[src/rtl/mbssoc_bus_pkg.sv]
// Shared definitions for the MBSsoc cluster RAM bus: arbiter state encoding,
// index-width helper and default hold limit.
package mbssoc_bus_pkg;

  typedef enum logic {
    StIdle = 1'b0,
    StOwn  = 1'b1
  } arb_state_e;

  localparam int unsigned DefaultMaxHold = 8;

  // Ceiling log2; returns 0 for n <= 1.
  function automatic int unsigned clog2(input int unsigned n);
    int unsigned r;
    r = 0;
    for (int unsigned i = 0; i < 32; i++) begin
      if ((64'd1 << i) < 64'(n)) r = i + 1;
    end
    return r;
  endfunction

endpackage

[src/rtl/mbssoc_rr_pick.sv]
// Combinational cyclic priority picker: first non-excluded requester found
// searching upward from start_i, wrapping at NumReq.
module mbssoc_rr_pick #(
  parameter int unsigned NumReq = 4,
  parameter int unsigned IdxW   = 2
) (
  input  logic [NumReq-1:0] req_i,
  input  logic [IdxW-1:0]   start_i,
  input  logic [NumReq-1:0] excl_i,
  output logic [NumReq-1:0] gnt_o,
  output logic [IdxW-1:0]   idx_o,
  output logic              valid_o
);

  logic [NumReq-1:0] cand_req;
  logic [IdxW-1:0]   cand_idx;

  assign cand_req = req_i & ~excl_i;

  always_comb begin
    gnt_o    = '0;
    idx_o    = '0;
    valid_o  = 1'b0;
    cand_idx = '0;
    for (int unsigned off = 0; off < NumReq; off++) begin
      cand_idx = IdxW'((32'(start_i) + off) % NumReq);
      if (!valid_o && cand_req[cand_idx]) begin
        valid_o         = 1'b1;
        gnt_o[cand_idx] = 1'b1;
        idx_o           = cand_idx;
      end
    end
  end

endmodule

[src/rtl/mbssoc_ram_arbiter.sv]
// Round-robin arbiter granting the shared cluster RAM port to one core at a time.
// Optional hold limit (forced release after MAX_HOLD cycles) via BUS_ARB_HOLD_LIMIT_EN.
module mbssoc_ram_arbiter
  import mbssoc_bus_pkg::*;
#(
  parameter int unsigned CORE_NUM   = 4,
  parameter int unsigned ADDR_WIDTH = 32,
  parameter int unsigned MAX_HOLD   = DefaultMaxHold
) (
  input  logic                           clk,
  input  logic                           rst_n,
  input  logic [CORE_NUM-1:0]            core_re,
  input  logic [CORE_NUM-1:0]            core_we,
  input  logic [CORE_NUM*ADDR_WIDTH-1:0] core_addr,
  output logic [CORE_NUM-1:0]            cpu_pause,
  output logic [CORE_NUM-1:0]            core_gnt,
  output logic [$clog2(CORE_NUM)-1:0]    ram_sel,
  output logic                           ram_re,
  output logic                           ram_we,
  output logic [ADDR_WIDTH-1:0]          ram_addr
);

  localparam int unsigned   IdxW    = clog2(CORE_NUM);
  localparam logic [IdxW-1:0] LastIdx = IdxW'(CORE_NUM - 1);

  if (CORE_NUM < 2 || MAX_HOLD < 1) begin : gen_param_check
    $error("mbssoc_ram_arbiter: CORE_NUM must be >= 2 and MAX_HOLD >= 1");
  end

  arb_state_e          state_q, state_d;
  logic [CORE_NUM-1:0] gnt_q, gnt_d;
  logic [IdxW-1:0]     sel_q, sel_d;
  logic [IdxW-1:0]     last_q, last_d;

  logic [CORE_NUM-1:0] req;
  logic [CORE_NUM-1:0] excl;
  logic [IdxW-1:0]     start;
  logic [CORE_NUM-1:0] pick_gnt;
  logic [IdxW-1:0]     pick_idx;
  logic                pick_valid;
  logic                owner_req;
  logic                force_rel;

  assign req       = core_re | core_we;
  assign owner_req = |(req & gnt_q);
  assign start     = (last_q == LastIdx) ? '0 : last_q + 1'b1;
  // Excluding the owner only matters for forced release; a dropping owner has no req anyway.
  assign excl      = (state_q == StOwn) ? gnt_q : '0;

  mbssoc_rr_pick #(
    .NumReq (CORE_NUM),
    .IdxW   (IdxW)
  ) u_pick (
    .req_i   (req),
    .start_i (start),
    .excl_i  (excl),
    .gnt_o   (pick_gnt),
    .idx_o   (pick_idx),
    .valid_o (pick_valid)
  );

`ifdef BUS_ARB_HOLD_LIMIT_EN
  localparam int unsigned HoldW = clog2(MAX_HOLD + 1);

  logic [HoldW-1:0] hold_q, hold_d;

  // Fires on the edge that ends the owner's MAX_HOLD-th cycle.
  assign force_rel = (state_q == StOwn) && ((32'(hold_q) + 32'd1) >= MAX_HOLD) && pick_valid;

  always_comb begin
    hold_d = hold_q;
    if (gnt_d != gnt_q) begin
      hold_d = '0;
    end else if (state_q == StOwn && 32'(hold_q) < MAX_HOLD) begin
      hold_d = HoldW'(32'(hold_q) + 32'd1);
    end
  end

  always_ff @(posedge clk or negedge rst_n) begin
    if (!rst_n) begin
      hold_q <= '0;
    end else begin
      hold_q <= hold_d;
    end
  end
`else
  assign force_rel = 1'b0;
`endif

  always_comb begin
    state_d = state_q;
    gnt_d   = gnt_q;
    sel_d   = sel_q;
    last_d  = last_q;
    unique case (state_q)
      StIdle: begin
        if (pick_valid) begin
          state_d = StOwn;
          gnt_d   = pick_gnt;
          sel_d   = pick_idx;
          last_d  = pick_idx;
        end
      end
      StOwn: begin
        if (!owner_req || force_rel) begin
          if (pick_valid) begin
            gnt_d  = pick_gnt;
            sel_d  = pick_idx;
            last_d = pick_idx;
          end else begin
            state_d = StIdle;
            gnt_d   = '0;
            sel_d   = '0;
          end
        end
      end
    endcase
  end

  always_ff @(posedge clk or negedge rst_n) begin
    if (!rst_n) begin
      state_q <= StIdle;
      gnt_q   <= '0;
      sel_q   <= '0;
      last_q  <= LastIdx;
    end else begin
      state_q <= state_d;
      gnt_q   <= gnt_d;
      sel_q   <= sel_d;
      last_q  <= last_d;
    end
  end

  // RAM mux keyed directly off the one-hot grant, so IDLE yields all zeros.
  always_comb begin
    ram_addr = '0;
    for (int i = 0; i < int'(CORE_NUM); i++) begin
      if (gnt_q[i]) ram_addr = ram_addr | core_addr[i*ADDR_WIDTH +: ADDR_WIDTH];
    end
  end

  assign ram_re    = |(core_re & gnt_q);
  assign ram_we    = |(core_we & gnt_q);
  assign ram_sel   = sel_q;
  assign core_gnt  = gnt_q;
  assign cpu_pause = req & ~gnt_q;

endmodule

[config.mk]
export PLATFORM = ihp-sg13g2
export DESIGN_NAME = mbssoc_ram_arbiter
export DESIGN_NICKNAME = d
export VERILOG_FILES = /design/src/rtl/mbssoc_bus_pkg.sv /design/src/rtl/mbssoc_rr_pick.sv /design/src/rtl/mbssoc_ram_arbiter.sv
export SDC_FILE = /design/constraint.sdc
export NUM_CORES = 1
export LEC_CHECK = 0
export BUFFER_PORTS_ARGS = -buffer_cell sg13g2_buf_4
export CAP_MARGIN = 5
export CORE_UTILIZATION = 39
export CTS_CLUSTER_SIZE = 6
export DETAILED_ROUTE_END_ITERATION = 12
export PLACE_DENSITY = 0.89
export RECOVER_POWER = 100
export SLEW_MARGIN = 0
export SYNTH_ARGS = -nofsm -noshare
export SYNTH_HDL_FRONTEND = slang
export SYNTH_HIERARCHICAL = 1
export SYNTH_SLANG_ARGS = --single-unit
[constraint.sdc]
create_clock -name clk -period 4 [get_ports clk]
set_input_delay 0 -clock clk [delete_from_list [all_inputs] [get_ports clk]]
set_output_delay 0 -clock clk [all_outputs]
set_load 0.05 [all_outputs]
==> results.toml, run 1 <==
[status]
status = "complete, no violations"

[sta]
maxSlewViolCount = 0
hold_ws_ns = 0.0698
min_period_over_period_pct = 39.6
relSlewSlack_pct = 84.6
rsz0062_at_grt = "no"
clock.fmax_mhz = 631
min_period_ns = 1.58
setup_violations = 0
finClkSkew_ns = 0.00162
fin_tns_setup_ns = 0
drv_fanout = 0
hold_violations = 0
tightest_slew_ns = 0.385

[clock_tree]
cts_tree = "built"
cts-resized-gates = 0
clk_pin_slew_ns = 0.04
cts.sinks = 9
cts_root_buf = "buf_4"
post_cts.repair.setup_buffers = 0
clk_latency_ns = 0.17
htreeDepth = 1
cts_buffers = 3
clk_path_buf_depth = 2
cts_hold_buf = 0

[worst_setup_path]
worstSetupStartpointType = "flip-flop"
reg2regPathDepth = 7
critPathLaunch = "core_gnt[1]"
r2r_start = "core_gnt[1]"
crit_type = "reg2reg"
cp_max_fo = 8
cp.required_ns = 4.05
end_kind = "flip-flop"
arrival_ns = 1.63

[job]
maxCapViolCount = 0

[route]
ant_nets = 0
num_vias = 2346
drt-metal2-wl_um = 5680
drtIter0Drc = 199
wl_per_cell_um = 35.5
wl_metal4_um = 444
viasPerCell = 5.88
dr.pass1.iters = 4
metal3_length_um = 8030
drc = 0
wl_um = 14200

[die]
io_pins = 182
rows = 20
dieWidth_um = 113
die-area_mm2 = 0.0129
taps = 0
die_h_um = 113
start_util_pct = 40.9
core_mm2 = 0.00588

[logic_synthesis]
yosys_register_bits = 9
synth_chip_area_mm2 = 0.00240
syn-cell-area_mm2 = 0.00240
yosysWarnings = 4
synth-seq-area-share_pct = 18.4
synth_cell_types = 25
synthCells = 207
syn_area_per_cell_um2 = 11.6
syn_nets = 345

[placement]
gp_congestion = 0.581
io_buffers = 181
dpl.hpwl_um = 13100
numPlacedInstances = 395

[global_routing]
track_usage_pct = 14.5
antenna_found_initial = 0
grt_pass1_vias = 2178
grt.busiest_layer = "Metal2"
use_metal4_pct = 0.226
grt_max_degree = 9
grt_pass1_wl_um = 19300
grt_overflow = 0
use_metal3_pct = 28.0
gr-usage-metal2_pct = 29.9

[layout]
mostFrequentLayoutCells = "buf_4 (139), buf_1 (71), a22oi_1 (70)"
layout-drive-gt1-share_pct = 35.6
fin_util_pct = 80.2
instances_no_fill = 399
n_antenna_cell = 0
nets = 538
area_growth_pct = 96.3
final_common_cell = "buf_4"

[power_and_ir_drop]
total_power_w = 0.00127
p_leak_nw = 119
powerDensity_mw_per_mm2 = 269
ir_drop_v = 0.00482

[min_path]
hold_path_class = "in2async"
[area by class of cell]
| class | instances | area, um^2 |
|---|---|---|
| Inverter | 5 | 27.2 |
| Multi-Input combinational cell | 174 | 1710 |
| Clock buffer | 3 | 43.5 |
| Sequential cell | 9 | 441 |
| Fill cell | 276 | 1160 |
| Timing Repair Buffer | 207 | 2490 |
| Clock inverter | 1 | 5.44 |
[kinds of logic after synthesis]
| family | after synthesis | synth area share, % |
|---|---|---|
| buf+inv | 24 | 10.2 |
| flops | 9 | 18.4 |
| mux | 3 | 2.34 |
| xor+xnor | 1 | 0.605 |
| simple gates | 73 | 24.7 |
| compound gates | 97 | 43.7 |
[sequential cells by signal, summed over array words and instances (netlist names)]
name / flops
core_gnt: 4
last_q: 2
ram_sel: 2
state_q: 1
[Yosys cell counts, drive strengths merged]
master,n,area share [%]
a21oi,14,5.5
nand2b,5,2.3
and2,4,1.5
or2,4,1.5
nand2,47,14
xor2,1,0.60
buf,19,9.1
nand4,2,0.91
dfrbpq,9,18
a221oi,2,1.2
nand3,2,0.76
o21ai,3,1.1
mux2,3,2.3
nor3,1,0.38
inv,5,1.1
a21o,8,4.2
nor2b,7,2.8
nor2,1,0.30
a22oi,70,32
[path summary, 6_finish.rpt]
path | end | slack (ns)
setup / recovery | ram_sel[1] | 2.42
hold / removal | ram_sel[1] | 0.07
setup reg to reg | ram_sel[1] | 2.42
hold reg to reg | ram_sel[0] | 0.33
max in group asynchronous | core_gnt[1] | 3.69
min in group clk | core_gnt[3] | 0.21
[metrics by stage]
step,instance area [um^2],worst slack [ns]
after floorplan,2400,2.40
after CTS,5050,2.45
after detailed placement,5000,2.47
after global routing,4720,2.27
after global placement,5000,2.59
final,4720,2.42
[worst max-delay path, stage by stage (launching register included)]
cell      delay (ns)
dfrbpq_1        0.26
buf_1           0.19
and2_1          0.12
nand2b_2        0.08
nand4_1         0.34
inv_1           0.14
mux2_1          0.20
a21o_1          0.14
[routing by layer]
metal / up-vias / share of wire (%)
Metal5: - / 0.12
Metal4: 4 / 3.1
Metal3: 80 / 57
Metal2: 1086 / 40
Metal1: 1176 / -
[report_power, final]
group          internal, W  switching [W]
logic             0.000305       0.000711
clock network    0.0000282      0.0000199
registers         0.000174      0.0000283
Power figures use the tool's default switching activity.
==> run 2, diff against run 1 <==
ABC_AREA = 1   (was default)
CORE_ASPECT_RATIO = 0.5   (was default)
CORE_UTILIZATION = 37   (was 39)
PLACE_DENSITY = 0.8   (was 0.89)
clock period = 1.39 ns   (was 4 ns; I/O delays follow)
==> run 2 against run 1 <==
Net effect: routed wire length up 2.2%; non-clock buffer count is 11 higher; sequential share of layout area down 1.5 points; hold slack better by 0.013 ns; die area up 28%; clock power grew to 2.9 times the previous value; clock-buffer cell count stayed put; combinational power rose to 4.1 times the previous value; global-route usage down 3.1 points; critical path type unchanged; critical endpoint is now last_q[0]; highest routed layer is now Metal4.
==> results.toml, run 2 <==
[global_routing]
grt_max_degree = 9
antenna_found_initial = 0
grt_pass1_wl_um = 20900
grt_pass1_vias = 2818
grt_overflow = 0
track_usage_pct = 11.4

[placement]
numPlacedInstances = 524
io_buffers = 181
dpl.hpwl_um = 13100
gp_congestion = 0.498

[die]
taps = 0
start_util_pct = 39.9
rows = 16
die_h_um = 99.9
die-area_mm2 = 0.0165
io_pins = 182
core_mm2 = 0.00781
dieWidth_um = 165

[clock_tree]
cts_tree = "built"
cts.sinks = 9
clk_path_buf_depth = 2
clk_latency_ns = 0.17
cts_root_buf = "buf_4"
clk_pin_slew_ns = 0.04
cts_buffers = 3
htreeDepth = 1

[logic_synthesis]
synth.most_common_cell = "nand2_1"
ys.flop_type = "dfrbpq_1"
synthCells = 331
synth-xor-area-share_pct = 1.40
syn_nets = 469
synth_compound_area_share_pct = 2.62
synth_top_cell_by_area = "nand2_1"
yosys-top-cells-count = "nand2_1 (175), nand3_1 (36), nand4_1 (33), inv_1 (24), buf_1 (13)"
synth_cell_types = 17
synth-seq-area-share_pct = 14.2
yosys_register_bits = 9
synth_comb_area_leader = "simple AND/OR/NAND/NOR gates"
yosys-mux-area-fraction_pct = 0
syn-cell-area_mm2 = 0.00312
yosysWarnings = 4
syn_area_per_cell_um2 = 9.41
synth_area_leaders = "nand2_1 (41%), dfrbpq_1 (14%), nand4_1 (12%), nand3_1 (10%), buf_8 (4.5%)"
yosysTopAreaCellShare_pct = 40.8
synth-simple-area-share_pct = 69.8

[power_and_ir_drop]
p_leak_nw = 178
ir_drop_v = 0.0157
powerDensity_mw_per_mm2 = 853

[sta]
setup_violations = 0
tightest_slew_ns = 0.261
min_period_over_period_pct = 98.0
drv_fanout = 0
maxSlewViolCount = 0
rsz0062_at_grt = "yes"
min_period_ns = 1.36
hold_violations = 0
clock.fmax_mhz = 734
relSlewSlack_pct = 89.6
finClkSkew_ns = 0.00299

[route]
dr.pass1.iters = 4
metal3_length_um = 6450
top_layer_used = "Metal4"
wl_metal4_um = 621
num_vias = 2920
drtIter0Drc = 154
viasPerCell = 5.47
ant_nets = 0
drt-metal2-wl_um = 7420
wl_um = 14500
wl_per_cell_um = 27.1
drc = 0

[worst_setup_path]
rrSetupSlack_ns = 0.03
critPathLaunch = "last_q[0]"
critPathCapture = "last_q[0]"
end_kind = "flip-flop"
worstSetupStartpointType = "flip-flop"
arrival_ns = 1.41
r2r_start = "last_q[0]"
cp.required_ns = 1.44
cp_max_fo = 5
r2r-end = "last_q[0]"
reg2regPathDepth = 12
crit_type = "reg2reg"

[layout]
n_antenna_cell = 0
largest_reg_flops = 4
multi_input_area_mm2 = 0.00232
layout-drive-gt1-share_pct = 38.2
final_common_cell = "nand2_1"
fin_util_pct = 73.7
seqCellArea_um2 = 454
nets = 673
instances_no_fill = 534
area_growth_pct = 84.9
fill_cells = 405
mostFrequentLayoutCells = "nand2_1 (170), buf_4 (165), buf_1 (47)"

[min_path]
hold_path_class = "in2async"

[job]
maxCapViolCount = 0

[status]
status = "complete, no violations"
-- run 2: where the power goes --
| part | internal, W | switching [W] |
|---|---|---|
| registers | 0.000535 | 0.0000644 |
| logic | 0.00145 | 0.00273 |
| clock network | 0.0000812 | 0.0000601 |
-- run 2: how the worst min path moves through the flow --
stage	from	endpoint	slack, ns	cells past startpoint
2_1_floorplan	rst_n	last_q[0]	0.1	0
3_3_place_gp	rst_n	core_gnt[2]	0.19	1
3_5_place_dp	rst_n	core_gnt[2]	0.19	1
4_1_cts	rst_n	core_gnt[2]	0.02	1
5_1_grt	rst_n	core_gnt[2]	0.08	1
6_report	rst_n	core_gnt[2]	0.08	1
-- run 2: area by class of cell --
type | instances | share of cell area [%]
Clock buffer | 3 | 0.756
Clock inverter | 1 | 0.0945
Inverter | 25 | 2.52
Multi-Input combinational cell | 278 | 40.3
Sequential cell | 9 | 7.88
Timing Repair Buffer | 218 | 48.4
-- run 2: metal layers --
layer,GRT usage [%],vias up
Metal4,0.406,0
Metal1,-,1483
Metal3,18.1,109
Metal2,28.7,1328
Metal5,0,-
-- run 2: repair_timing --
action,CTS,global route
gates resized for setup,1,18
endpoints found under the setup margin,6,15
pin swaps,1,8
setup buffers,2,4
hold buffers,0,0
endpoints found under the hold margin,0,0
cloned,0,0
-- run 2: worst max-delay path: stages (launching register included) --
cell and delay, ns:
dfrbpq_2 0.19, xor2_1 0.14, buf_1 0.11, xor2_1 0.12, nand3_1 0.12, nand2_2 0.09, nand3_1 0.14, nand2_2 0.07
nand2_1 0.05, nand2_1 0.05, inv_1 0.04, nand3_1 0.05, nand2_1 0.06
-- run 2: cells by family after synthesis --
group           Yosys count
simple gates            266
buf+inv                  44
compound gates            9
flops                     9
xor+xnor                  3
-- run 2: metrics by stage --
stage                     total power [W]  setup TNS [ns]  area (um^2)  hold slack (ns)  worst slack (ns)
after floorplan                   0.00332               0         3130           0.0970           0.00887
after global placement            0.00465               0         5760            0.194            0.0924
after detailed placement          0.00473               0         5760            0.194            0.0217
after CTS                         0.00492               0         5820           0.0178            0.0174
after global routing              0.00526          -0.132         5760           0.0825           -0.0389
final                             0.00491               0         5760           0.0828            0.0284
